### src/rtl/fa_bist_pkg.sv
`timescale 1ns/1ps
`default_nettype none
// ============================================================================
// Module      : fa_bist_pkg
// Description : Shared types, constants and golden model for the one-bit
//               full-adder built-in self-test sequencer.
// Revision    : 1.0 - initial release
// ============================================================================
package fa_bist_pkg;

    // Sequencer states; the width is fixed so the encoding is explicit.
    typedef enum logic [1:0] {
        ST_IDLE   = 2'd0,
        ST_APPLY  = 2'd1,
        ST_SAMPLE = 2'd2,
        ST_DONE   = 2'd3
    } state_t;

    // Exhaustive sweep over every {x,y,z} combination.
    localparam int unsigned FA_NUM_VECTORS = 8;

    // Reference full adder: returns {carry, sum}.
    function automatic logic [1:0] fa_golden(input logic x, input logic y, input logic z);
        return {(x & y) | (x & z) | (y & z), x ^ y ^ z};
    endfunction

endpackage
`default_nettype wire

### src/rtl/fa_bist.sv
`timescale 1ns/1ps
`default_nettype none
// ============================================================================
// Module      : fa_bist
// Description : Self-test sequencer for an external one-bit full adder.
//               Sweeps all eight input vectors, holds each for HOLD_CYCLES
//               cycles, samples {C,S} once, compares against the golden
//               model and reports verdict, error count and first failure.
// Revision    : 1.0 - initial release
// ============================================================================
module fa_bist
    import fa_bist_pkg::*;
#(
    parameter int HOLD_CYCLES = 2,
    parameter int ERR_W       = 4
) (
    input  logic             clk,
    input  logic             rst,
    input  logic             start,
    output logic             x,
    output logic             y,
    output logic             z,
    input  logic             c_in,
    input  logic             s_in,
    output logic             busy,
    output logic             done,
    output logic             pass,
    output logic [ERR_W-1:0] err_count,
    output logic [2:0]       first_fail_vec
);

    localparam logic [7:0]       C_HOLD_LAST = 8'(HOLD_CYCLES - 1);
    localparam logic [2:0]       C_LAST_VEC  = 3'(FA_NUM_VECTORS - 1);
    localparam logic [ERR_W-1:0] C_ERR_MAX   = '1;

    state_t           r_state;
    state_t           w_next;
    logic [2:0]       r_vec;
    logic [7:0]       r_hold;
    logic [ERR_W-1:0] r_err;
    logic [2:0]       r_first;
    logic             r_pass;
    logic             r_busy;
    logic             r_done;
    logic             w_mismatch;
    logic [ERR_W-1:0] w_err_next;

    // The adder is driven straight from r_vec, so its response is a pure
    // function of the current vector by the time SAMPLE compares it.
    assign w_mismatch = ({c_in, s_in} != fa_golden(r_vec[2], r_vec[1], r_vec[0]));
    assign w_err_next = (w_mismatch && (r_err != C_ERR_MAX)) ? r_err + ERR_W'(1) : r_err;

    // State register.
    always_ff @(posedge clk) begin
        if (rst) begin
            r_state <= ST_IDLE;
        end else begin
            r_state <= w_next;
        end
    end

    // Next-state logic; start is only looked at in IDLE, so it never queues.
    always_comb begin
        w_next = r_state;
        case (r_state)
            ST_IDLE:   if (start) w_next = ST_APPLY;
            ST_APPLY:  if (r_hold == C_HOLD_LAST) w_next = ST_SAMPLE;
            ST_SAMPLE: w_next = (r_vec == C_LAST_VEC) ? ST_DONE : ST_APPLY;
            ST_DONE:   w_next = ST_IDLE;
            default:   w_next = ST_IDLE;
        endcase
    end

    // Datapath and registered Moore outputs, derived from the next state so
    // busy/done line up with the state they describe.
    always_ff @(posedge clk) begin
        if (rst) begin
            r_vec   <= 3'd0;
            r_hold  <= 8'd0;
            r_err   <= '0;
            r_first <= 3'd0;
            r_pass  <= 1'b0;
            r_busy  <= 1'b0;
            r_done  <= 1'b0;
        end else begin
            r_busy <= (w_next == ST_APPLY) || (w_next == ST_SAMPLE);
            r_done <= (w_next == ST_DONE);
            case (r_state)
                ST_IDLE: begin
                    if (start) begin
                        r_vec   <= 3'd0;
                        r_hold  <= 8'd0;
                        r_err   <= '0;
                        r_first <= 3'd0;
                        r_pass  <= 1'b0;
                    end
                end
                ST_APPLY: begin
                    r_hold <= r_hold + 8'd1;
                end
                ST_SAMPLE: begin
                    r_err <= w_err_next;
                    if (w_mismatch && (r_err == '0)) begin
                        r_first <= r_vec;
                    end
                    // Wraps 7 -> 0 so DONE and IDLE drive vector 0.
                    r_vec  <= r_vec + 3'd1;
                    r_hold <= 8'd0;
                    if (r_vec == C_LAST_VEC) begin
                        r_pass <= (w_err_next == '0);
                    end
                end
                default: begin
                end
            endcase
        end
    end

    assign x              = r_vec[2];
    assign y              = r_vec[1];
    assign z              = r_vec[0];
    assign busy           = r_busy;
    assign done           = r_done;
    assign pass           = r_pass;
    assign err_count      = r_err;
    assign first_fail_vec = r_first;

endmodule
`default_nettype wire

### config.mk
export PLATFORM = asap7
export DESIGN_NAME = fa_bist
export DESIGN_NICKNAME = d
export VERILOG_FILES = /design/src/rtl/fa_bist_pkg.sv /design/src/rtl/fa_bist.sv
export SDC_FILE = /design/constraint.sdc
export NUM_CORES = 1
export LEC_CHECK = 0
export BUFFER_PORTS_ARGS = -buffer_cell BUFx2_ASAP7_75t_R
export CAP_MARGIN = 20
export CORE_MARGIN = 1
export CORE_UTILIZATION = 47
export CORNER = BC
export DETAILED_ROUTE_END_ITERATION = 6
export GPL_TIMING_DRIVEN = 0
export PLACE_DENSITY = 0.74
export SYNTH_ARGS = -nofsm -noshare
export SYNTH_HDL_FRONTEND = slang
export SYNTH_SLANG_ARGS = --single-unit
export TNS_END_PERCENT = 100
### constraint.sdc
# times in ps, capacitances in fF
create_clock -name clk -period 420 [get_ports clk]
set_clock_uncertainty 5 [all_clocks]
set_input_delay 42 -clock clk [delete_from_list [all_inputs] [get_ports clk]]
set_output_delay 42 -clock clk [all_outputs]
set_load 2 [all_outputs]
### After elaboration in Yosys (flattened, before gate mapping)

Index checks and enable logic that the tools add are counted.
W data, S select, Z words.

* $add $sub $neg: 3
* eq/ne operators: 13
* multiplexer cells: 16
* bitwise gates (word level): 7
* reduce and logical (&&, ||, !) cells: 12

Operator list (number)
* $pmux W8 S3: 1
* $pmux W3 S2: 2
* $add A8 B1 Y8 const B: 1
* $eq A2 B2 Y1 const B: 4
* $eq A8 B1 Y1 const B: 1
* $logic_not A4 Y1: 2
* $mux W4: 2
* $mux W8: 1
* $pmux W2 S4: 1
* $pmux W4 S2: 1
* $mux W2: 3
* $mux W3: 2
* $ne A2 B2 Y1 const B: 3
* $reduce_and A3 Y1: 2
* $add A4 B1 Y4 const B: 1
* $eq A2 B1 Y1 const B: 2
* $ne A4 B4 Y1 const B: 1
* $reduce_and A2 Y1: 2
* $add A3 B1 Y3 const B: 1
* $and A1 B1 Y1: 3
* $eq A3 B3 Y1 const B: 1
* $reduce_bool A3 Y1: 1
* $logic_and A1 B1 Y1: 2
* $logic_not A2 Y1: 1
* other kinds (7): 10

* register bits: 23
* input port bits: 5
* output and inout bits: 13
* logic and storage cells: 59

### Logic depth before layout (Yosys ltp)

Gate-level depths: netlist (run 1).

* depth in word-level cells: 9
* gate-level depth with buffers: 7
* depth with buffers taken out: 6

### Worst setup path before layout (run 1)

Ideal clock, no wire load.

* path type: register to register
* start point: register r_vec[1]
* end point: register r_err[2] (netlist: err_count[2])
* setup time: 10.2 ps
* arrival time: 178.2 ps
* data required time: 404.8 ps
* setup slack: 226.6 ps
* cell stages (with the launch flop): 7
* buffers on the path: 0
* period minus slack after synthesis: 193.4 ps
* cell sequence: DFFHQNx1 -> INVx5 -> AND3x1 -> OA21x2 -> OR3x2 -> OR4x1 -> AO33x2

* longest elaborated chain between the ends: 7
* elaborated cells on any way between the ends: 10
* those cells by class: 1 x eq/ne; 2 x mux; 6 x bitwise; 1 x reduce/logical

Ends and longest elaborated chain
* from (decl): line fa_bist.sv:38 `logic [2:0] r_vec;`
* from (signal assigned): line fa_bist.sv:107 `r_vec <= r_vec + 3'd1;`
* $and A1 B1 Y1: line fa_bist_pkg.sv:24 `return {(x & y) | (x & z) | (y & z), x ^ y ^ z};`
* $or A1 B1 Y1 (2 in series): line fa_bist_pkg.sv:24
* $ne A2 B2 Y1 (*): line fa_bist.sv:50 `assign w_mismatch = ({c_in, s_in} != fa_golden(r_vec[2], r_vec[1], r_vec[0]));`
* $logic_and A1 B1 Y1 (*): line fa_bist.sv:51 `assign w_err_next = (w_mismatch && (r_err != C_ERR_MAX)) ? r_err + ERR_W'(1) : r_err;`
* $mux W4 (*): line fa_bist.sv:51
* $pmux W4 S2 (*): line fa_bist.sv:88 `case (r_state)`
* to (signal assigned): line fa_bist.sv:102 `r_err <= w_err_next;`
* to (decl): line fa_bist.sv:40 `logic [ERR_W-1:0] r_err;`

Mark *: on every way between the ends. The rest lies on a longest branch, timed or not.
A chain may end at the register's enable or synchronous reset.

### Worst setup path after layout (run 1)

* start point: register r_state[1]
* end point: register r_pass (netlist: pass)

* longest elaborated chain between the ends: 3
* elaborated cells on any way between the ends: 7
* those cells by class: 3 x eq/ne; 1 x mux; 3 x reduce/logical

Ends and longest elaborated chain
* from (decl): line fa_bist.sv:36 `state_t r_state;`
* from (signal assigned): line fa_bist.sv:58 `r_state <= w_next;`
* $eq A2 B2 Y1 or $logic_not A2 Y1 (tied branches): line fa_bist.sv:88
* $ne A2 B2 Y1 (no line) or $reduce_bool A2 Y1 (tied branches)
* $reduce_and A3 Y1 (no line)
* to (signal assigned): line fa_bist.sv:110 `r_pass <= (w_err_next == '0);`
* to (decl): line fa_bist.sv:42 `logic r_pass;`

Parallel ways exist; a longest one is shown, timed or not.

==> run summary, run 1 <==
WL/cell -> 1.59 microns
CTS tree -> built
Setup TNS -> 0 ps
Cell count after synthesis -> 147
Cell variety after synth -> 28
Share of layout cells above drive strength 1 -> 33.9%
CTS sink count -> 23
Yosys warning count -> 1
DPL Wire Length -> 256 microns
FF/Latch Area -> 6.71 sq um
Drt first pass iters -> 2
Die width -> 8.20 microns
Final WS setup -> 221 ps
PnR Total Power -> 0.000146 W
Fin Hold WS -> 17.9 ps
Largest area contributor in the netlist -> DFFHQNx1
Clk slew on worst S/H paths -> 29 ps
Hold Vio Cnt, Final -> 0
Vias in the first global route -> 1249
Max Cap Violations -> 0
First-pass GRT wire length -> 555 microns
Filler cells -> 191
Leakage -> 13.0 nW
Worst skew pair latency -> 36 ps
Slew @ Worst Pin -> 56.6 ps
Number of max-slew violations in the final report -> 0
Finish-stage setup viols -> 0
Pre-CTS setup slack -> 219 ps
Peak supply drop -> 2.10 mV
DRC viols -> 0
Io pins -> 18
Slew margin rel. -> 82.3%
Period utilization -> 47.4%
Ys async rst share -> 0%
# port buffers -> 17
Resize count post-CTS -> 0
All-Layer GR Usage -> 6.40%
CP Class -> reg -> reg
Worst Setup End Kind -> register
Starting Density -> 49.5%
Vias per std cell -> 6.45
Total CTS buffers -> 3
Most frequent cell after synthesis -> DFFHQNx1
Min Clock Period, post-route -> 199 ps
Final wirelength -> 338 microns
Largest net degree at the start of global routing -> 13
Util after Layout -> 57.2%
Critical Path Start Type -> register
Clk root buf -> BUFx2
Area of the die -> 67.3 sq um
Die height -> 8.20 microns
Vias -> 1368
GP Congestion -> 0.494
Synthesis-stage register bit count -> 23
Critical path fanouts, max -> 7
P per Cell Area -> 6990 nW/um^2
Synth Area per Inst -> 0.123 sq um
Clk buf depth -> 2
Post-synthesis sequential area ratio -> 37.1%
Mapped Area -> 18.1 sq um
Routed Antenna Nets -> 0
CTS Hold Bufs -> 0
Most frequent cells after synthesis -> DFFHQNx1, INVx1, AND3x1, OA21x2, OR3x1
Critical Path AT -> 225 ps
Status -> complete, no violations
Core area -> 36.6 sq um
Area share of the largest cell type after synthesis -> 37.1%
DR iter-0 viols -> 32
# rows -> 22
Multi-input gate area -> 10.1 sq um
Leading post-synthesis cells by cell area -> DFFHQNx1, OA21x2, AND3x1, OR3x1, INVx1
Post-CTS setup buffer count -> 0
Synthesis-to-finish area growth -> 15.6%
Worst EP required -> 446 ps
Final net count -> 174
Min-Delay Path Class -> in -> reg
H-tree depth -> 1
Post-synthesis net count -> 152
Total grt overflow -> 0
RSZ-0062 raised after global routing -> no
Ant diodes -> 0
Fmax -> 5020 MHz
Ys flop type -> DFFHQNx1
## report_power, final
group / internal (W) / switching [W] / total (W)
sequential: 0.0000838 / 0.00000105 / 0.0000848
combinational: 0.00000942 / 0.0000135 / 0.0000229
clock: 0.0000128 / 0.0000256 / 0.0000384
## cell families (layout without fill, tap and decap cells)
logic type             count (synthesis)  after routing  synth area share, %
AND/OR/NAND/NOR                       56             56                 28.0
AO/OA/AOI/OAI                         41             41                 25.9
buffers and inverters                 25             46                 7.25
flip-flops                            23             23                 37.1
XOR/XNOR                               2              2                 1.77
## cell type report
class                      count  area share, %
clock buffer                   4           1.39
buffer                         3           1.05
multi-input combinational     99           48.2
tap                           44           6.14
sequential                    23           32.1
inverter                      22           5.23
timing repair buffer          17           5.93
## worst max-delay path, stage by stage, from the launching register on
cell	delay, ps
DFFHQNx1	55
INVx1	26
AND2x2	30
AO21x1	32
OA21x2	22
NOR2x1	8
OA21x2	16
## through the flow
step                      area (sq um)  std cells
after floorplan                   18.1        147
after global placement            20.6        208
after detailed placement          20.6        208
after CTS                         20.9        212
after global routing              20.9        212
final                             20.9        212
## worst paths after layout
path	from	cells after the start	end	slack [ps]
worst max-delay path	r_state[1]	6	pass	221
worst min register to register	first_fail_vec[0]	3	first_fail_vec[0]	40
worst min-delay path	rst	3	first_fail_vec[1]	18
worst max register to register	r_state[1]	6	pass	221
## state kept, by name (all words and copies together) (netlist names)
signal          count
r_hold              8
first_fail_vec      3
err_count           4
busy                1
r_state             2
pass                1
done                1
r_vec               3
## layer usage
layer  track usage (%)  wire length, microns  vias to the layer above  share of wire (%)
M1                   -                     -                      554                  -
M2                14.9                   135                      715                 40
M3                12.1                   156                       87                 46
M4                1.84                    34                       12                 10
M5                2.51                    12                        0                3.6
M6                   0                     0                        0                  0
M7                   0                     0                        -                  0
## cell usage in the layout (no fill, tap or decap)
cell      instances
BUFx2            24
DFFHQNx1         23
INVx1            19
OR3x1            12
OA21x2           12
AND3x1           12
NOR2x1            9
NAND2x1           7
OAI21x1           7
AOI21x1           6
AO21x1            5
OA211x2           5
AND2x2            3
OR4x1             3
AND4x1            3
OR2x2             3
XOR2x2            2
OR3x2             2
AO32x1            2
INVx4             1
INVx5             1
INVx3             1
AND5x1            1
AO33x2            1
OAI22x1           1
OR2x4             1
AOI211x1          1
OA31x2            1
(Power assumes the default switching activity.)
==> run 2, diff against run 1 <==
--- a/config.mk
+++ b/config.mk
@@ -5,6 +5,7 @@
 export SDC_FILE = /design/constraint.sdc
 export NUM_CORES = 1
 export LEC_CHECK = 0
+export ABC_AREA = 1
 export BUFFER_PORTS_ARGS = -buffer_cell BUFx2_ASAP7_75t_R
 export CAP_MARGIN = 20
 export CORE_MARGIN = 1
@@ -12,7 +13,7 @@
 export CORNER = BC
 export DETAILED_ROUTE_END_ITERATION = 6
 export GPL_TIMING_DRIVEN = 0
-export PLACE_DENSITY = 0.74
+export PLACE_DENSITY = 0.73
 export SYNTH_ARGS = -nofsm -noshare
 export SYNTH_HDL_FRONTEND = slang
 export SYNTH_SLANG_ARGS = --single-unit
==> constraint.sdc (replaced) <==
# times in ps, capacitances in fF
create_clock -name clk -period 195 [get_ports clk]
set_clock_uncertainty 5 [all_clocks]
set_input_delay 19.5 -clock clk [delete_from_list [all_inputs] [get_ports clk]]
set_output_delay 19.5 -clock clk [all_outputs]
set_load 2 [all_outputs]
==> run 2 against run 1 <==
- the flow now finishes with violations (setup timing)
- clock power rose to 2.9 times the previous value
- fmax up 0.95%
- sequential share of layout area down 3.2 points
- first-iteration DRC count down 22%
- largest cell class unchanged
- largest power group unchanged
- highest routed layer unchanged
==> run summary, run 2 <==
Simple logic cell fraction of the synthesized area -> 27.8%
Final wirelength -> 351 microns
R2r endpoint -> pass
Adder-cell share of the synthesized area -> 0%
Finish-stage setup viols -> 4
Critical path fanouts, max -> 5
Largest reg by FF count -> r_hold
First-pass GRT wire length -> 589 microns
Commonest non-fill, non-tap cells in the layout -> INVx1, BUFx2, DFFHQNx1
Ys flop type -> DFFHQNx1
Filler cells -> 211
R2R Setup Slk -> -2 ps
Cell variety after synth -> 24
FF/Latch Area -> 6.71 sq um
Max reg flops -> 8
Comb power frac -> 15.6%
CTS sink count -> 23
Ant diodes -> 0
Max Cap Violations -> 0
Starting Density -> 49.6%
Switch Pwr -> 0.0000932 W
Die height -> 8.49 microns
Post-synthesis net count -> 172
CP Class -> reg -> reg
H-tree depth -> 1
Area of the die -> 72.1 sq um
Yosys warning count -> 1
Total grt overflow -> 0
CTS tree -> built
Clk slew on worst S/H paths -> 29 ps
Pre-CTS setup slack -> -11.8 ps
FF-to-FF path depth -> 8
Area share of the largest cell type after synthesis -> 33.9%
Ys async rst share -> 0%
Io pins -> 18
Hold-critical path endpoint -> r_hold[7]
Die width -> 8.49 microns
DPL Wire Length -> 264 microns
Clk root buf -> BUFx2
Drt first pass iters -> 2
Hold Vio Cnt, Final -> 0
Status -> complete, but fails checks
Cell Int Power -> 0.000258 W
Leading post-synthesis cells by cell area -> DFFHQNx1, INVx1, NAND2x1, NOR2x1, AOI21x1
Synth Area per Inst -> 0.119 sq um
R2r startpoint -> r_vec[2]
WL/cell -> 1.47 microns
Clk buf depth -> 2
Min-Delay Path Class -> in -> reg
Worst Setup End Kind -> register
RSZ-0062 raised after global routing -> yes
Share of layout cells above drive strength 1 -> 29.2%
DR iter-0 viols -> 25
Mapped Area -> 19.8 sq um
Vias -> 1433
Worst hold start -> rst
Routed Antenna Nets -> 0
Fin area -> 23.2 sq um
# port buffers -> 16
Cell count after synthesis -> 167
P per Cell Area -> 15100 nW/um^2
Peak supply drop -> 4.47 mV
XOR/XNOR Fraction of Synth Area -> 4.20%
Sw frac -> 26.5%
Worst Hold Depth -> 4
Post-synthesis sequential area ratio -> 33.9%
Slew @ Worst Pin -> 51.9 ps
Final net count -> 198
Failing checks -> setup timing
Most frequent cells after synthesis -> INVx1, DFFHQNx1, NAND2x1, NOR2x1, AND2x2
Area after DPL -> 22.3 sq um
Synthesis-stage register bit count -> 23
Fmax -> 5070 MHz
Synthesis-to-finish area growth -> 17.2%
GP Congestion -> 0.501
Multi-input gate area -> 11.0 sq um
Vias in the first global route -> 1397
Clock network power share -> 32.1%
Complex-gate fraction of the synthesized area -> 23.3%
Largest area contributor in the netlist -> DFFHQNx1
Leading cell type in the layout, fill and taps excluded -> INVx1
Worst EP required -> 219 ps
Most frequent cell after synthesis -> INVx1
All-Layer GR Usage -> 6.54%
Total CTS buffers -> 3
Largest family of logic cells by synthesized area -> simple AND/OR/NAND/NOR gates
Min Clock Period, post-route -> 197 ps
Worst skew pair latency -> 36 ps
Critical Path Start Type -> register
Core area -> 39.9 sq um
Leakage -> 14.9 nW
# rows -> 23
Period utilization -> 101%
Final WS setup -> -2.36 ps
Flop pwr share -> 52.4%
Number of max-slew violations in the final report -> 0
DRC viols -> 0
Critical Path AT -> 221 ps
Slew margin rel. -> 83.8%
Largest net degree at the start of global routing -> 14
Vias per std cell -> 6.02
-- run 2: metrics by stage --
| step | hold WS (ps) | total power [W] | TNS [ps] | instances | util, % |
|---|---|---|---|---|---|
| CTS | 4.32 | 0.000352 | -6.51 | 236 | 57.7 |
| finish | 4.98 | 0.000351 | -5.88 | 238 | 58.2 |
| floorplan | 30.9 | 0.000235 | 0 | 167 | - |
| global placement | 33.8 | 0.000242 | -39.9 | 229 | 55.9 |
| global route | 6.45 | 0.000359 | -43.3 | 238 | 58.2 |
| detailed placement | 34.5 | 0.000243 | -44.8 | 229 | 55.9 |
-- run 2: cell type report --
type | count | area share, %
buffer | 6 | 2.83
clock buffer | 4 | 1.95
inverter | 33 | 6.47
multi-input combinational | 105 | 47.2
sequential | 23 | 28.9
tap | 46 | 5.78
timing repair buffer | 21 | 6.85
-- run 2: worst max path at each step --
stage / slack (ps) / from / cells past startpoint / end
CTS: -2 / r_vec[2] / 6 / first_fail_vec[2]
finish: -2 / r_vec[2] / 8 / pass
global route: -10 / r_vec[2] / 8 / pass
floorplan: 1 / r_state[0] / 8 / r_hold[1]
detailed placement: -12 / r_state[0] / 8 / r_hold[1]
global placement: -11 / r_state[0] / 8 / r_hold[1]
-- run 2: kinds of logic (layout without fill, tap and decap cells) --
| kind of cell | Yosys count | in the layout |
|---|---|---|
| flops | 23 | 23 |
| simple gates | 59 | 59 |
| xor+xnor | 5 | 5 |
| buf+inv | 39 | 64 |
| compound gates | 41 | 41 |
-- run 2: metal layers --
metal | up-vias | GRT usage, % | share of wire (%) | routed length (microns)
M1 | 583 | - | - | -
M2 | 767 | 13.3 | 37 | 129
M3 | 66 | 14.0 | 52 | 181
M4 | 17 | 1.49 | 6.3 | 22
M5 | 0 | 2.94 | 4.8 | 17
M6 | 0 | 0 | 0 | 0
M7 | - | 0 | 0 | 0
-- run 2: timing repair --
item / CTS / global route
hold buffers: 1 / 0
hold endpoints to repair: 7 / 0
pin swaps: 5 / 5
setup endpoints to repair: 7 / 9
setup buffers: 2 / 2
gates resized for setup: 2 / 0
-- run 2: power groups by stage --
stage               clock network, W  registers (W)   logic, W
floorplan                          0       0.000191  0.0000437
global placement                   0       0.000191  0.0000512
detailed placement                 0       0.000192  0.0000514
CTS                         0.000114       0.000184  0.0000544
global route                0.000117       0.000184  0.0000572
finish                      0.000113       0.000184  0.0000547
-- run 2: worst max-delay path, cell delays in order (launching register included) --
cell	delay [ps]
DFFHQNx1	52
XOR2x2	30
XOR2x2	27
OAI21x1	19
AOI21x1	17
NAND2x1	10
NOR2x1	11
NAND2x1	8
AOI21x1	9
==> run 3, diff against run 2 <==
--- a/config.mk
+++ b/config.mk
@@ -17,4 +17,4 @@
 export SYNTH_ARGS = -nofsm -noshare
 export SYNTH_HDL_FRONTEND = slang
 export SYNTH_SLANG_ARGS = --single-unit
-export TNS_END_PERCENT = 100
+export TNS_END_PERCENT = 1
==> run 3 against run 2 <==
- the flow still finishes with violations (setup timing)
- final cell count down 1.7%
- global-route usage about the same
- sequential cell count unchanged
- worst hold slack got worse by 0.17 ps
- power decreased by 0.39%
- first-iteration DRC count decreased by 52%
- non-clock buffer count is 4 lower
- combinational power down 4.0%
- sequential share of layout area up 0.42 points
- register-to-register slack about the same
- critical path type unchanged
==> run summary, run 3 (same netlist as run 2, synthesis figures left out) <==
Status -> complete, but fails checks
Failing checks -> setup timing
Setup TNS -> -8.25 ps
Finish-stage setup viols -> 5
Max Cap Violations -> 0
Routed M2 length -> 127 microns
P per Cell Area -> 15300 nW/um^2
Slew @ Worst Pin -> 51.5 ps
Final wirelength -> 347 microns
Core area -> 39.9 sq um
Final WS setup -> -2.60 ps
# rows -> 23
Fmax -> 5060 MHz
WL/cell -> 1.48 microns
Area of the die -> 72.1 sq um
Hold-critical path endpoint -> r_hold[7]
Clk buf depth -> 2
DR iter-0 viols -> 12
Slew margin rel. -> 83.9%
Critical Path AT -> 222 ps
All-Layer GR Usage -> 6.53%
Worst EP required -> 219 ps
Final std cells w/o fill -> 234
R2r endpoint -> pass
Number of max-slew violations in the final report -> 0
Total CTS buffers -> 3
Worst Setup End Kind -> register
R2r startpoint -> r_vec[2]
Max reg flops -> 8
Starting Density -> 49.6%
CTS sink count -> 23
R2R Setup Slk -> -3 ps
Synthesis-to-finish area growth -> 15.5%
M4 routed WL -> 24 microns
Vias -> 1419
Multi-input gate area -> 11.0 sq um
Routed Antenna Nets -> 0
Die height -> 8.49 microns
Hold Vio Cnt, Final -> 0
M3 WL -> 177 microns
Largest reg by FF count -> r_hold
Critical Path Start Type -> register
Die width -> 8.49 microns
# port buffers -> 16
Vias per std cell -> 6.06
Clk slew on worst S/H paths -> 30 ps
Final net count -> 194
Worst skew pair latency -> 37 ps
Total grt overflow -> 0
GP Congestion -> 0.501
CP max-delay cell -> DFFHQNx1
Io pins -> 18
Vias in the first global route -> 1389
Commonest non-fill, non-tap cells in the layout -> INVx1, BUFx2, DFFHQNx1
Min-Delay Path Class -> in -> reg
H-tree depth -> 1
Share of layout cells above drive strength 1 -> 27.7%
Worst hold start -> rst
RSZ-0062 raised after global routing -> yes
Drt first pass iters -> 2
Min Clock Period, post-route -> 198 ps
Worst path max stage delay -> 52 ps
FF-to-FF path depth -> 8
Ant diodes -> 0
Leakage -> 14.4 nW
Peak supply drop -> 4.45 mV
Inst Count DP -> 229
Leading cell type in the layout, fill and taps excluded -> INVx1
Worst Hold Depth -> 4
FF/Latch Area -> 6.71 sq um
DPL Wire Length -> 264 microns
Filler cells -> 211
Period utilization -> 101%
DRC viols -> 0
CTS tree -> built
Largest net degree at the start of global routing -> 14
First-pass GRT wire length -> 586 microns
Critical path fanouts, max -> 5
CP Class -> reg -> reg
Crit path cell chain -> XOR2x2, XOR2x2, OAI21x1, AOI21x1, NAND2x1, NOR2x1, NAND2x1, AOI21x1
Clk root buf -> BUFx2
## run 3: cell types whose count changed in the layout (fill, tap and decap cells not counted)
| cell | delta |
|---|---|
| INVx3 | -1 |
| INVx4 | +1 |
| BUFx3 | -4 |
## run 3: worst max-delay path: cells and delay by family, from the launching register on
family	cells	cell delay (ps)
xor+xnor	2	56
flops	1	52
compound gates	3	45
simple gates	3	29
## run 3: metal layers
metal	track usage (%)	vias up	share of wire (%)
M1	-	575	-
M4	1.49	17	6.9
M5	2.94	0	4.9
M6	0	0	0
M2	13.4	754	37
M3	13.8	73	51
M7	0	-	0
## run 3: metrics by stage
stage	area (sq um)	hold slack, ps	setup slack [ps]	util (%)	power, W
3_3_place_gp	22.3	33.8	-10.5	55.9	0.000242
2_1_floorplan	19.8	30.9	1.09	-	0.000235
4_1_cts	22.8	4.32	-3.44	57.3	0.000351
3_5_place_dp	22.3	34.5	-11.8	55.9	0.000243
5_1_grt	22.9	6.43	-11.6	57.3	0.000357
6_report	22.9	4.81	-2.60	57.3	0.000350
## run 3: worst max-delay path by stage
stage | to | depth (start not counted) | startpoint
after CTS | pass | 9 | r_vec[0]
after global placement | r_hold[1] | 8 | r_state[0]
after detailed placement | r_hold[1] | 8 | r_state[0]
after floorplan | r_hold[1] | 8 | r_state[0]
after global routing | pass | 9 | r_vec[0]
final | pass | 8 | r_vec[2]
## run 3: what timing repair did
action / CTS / global route
setup buffers: 0 / 0
pin swaps: 7 / 1
hold buffers: 1 / 0
endpoints found under the setup margin: 7 / 10
gates resized for setup: 1 / 2
hold endpoints to repair: 7 / 0
## run 3: final cells by class
class / instances / area share [%]
Buffer: 6 / 2.87
Multi-Input combinational cell: 105 / 47.9
Tap cell: 46 / 5.86
Inverter: 33 / 6.63
Clock buffer: 4 / 1.98
Sequential cell: 23 / 29.3
Timing Repair Buffer: 17 / 5.42
## run 3: where the power goes
group	switching [W]	total (W)	internal (W)	leakage, nW
clock network	0.0000568	0.000113	0.0000559	0.359
registers	0.00000319	0.000185	0.000181	3.78
logic	0.0000332	0.0000525	0.0000194	10.3
total	0.0000932	0.000350	0.000257	14.4
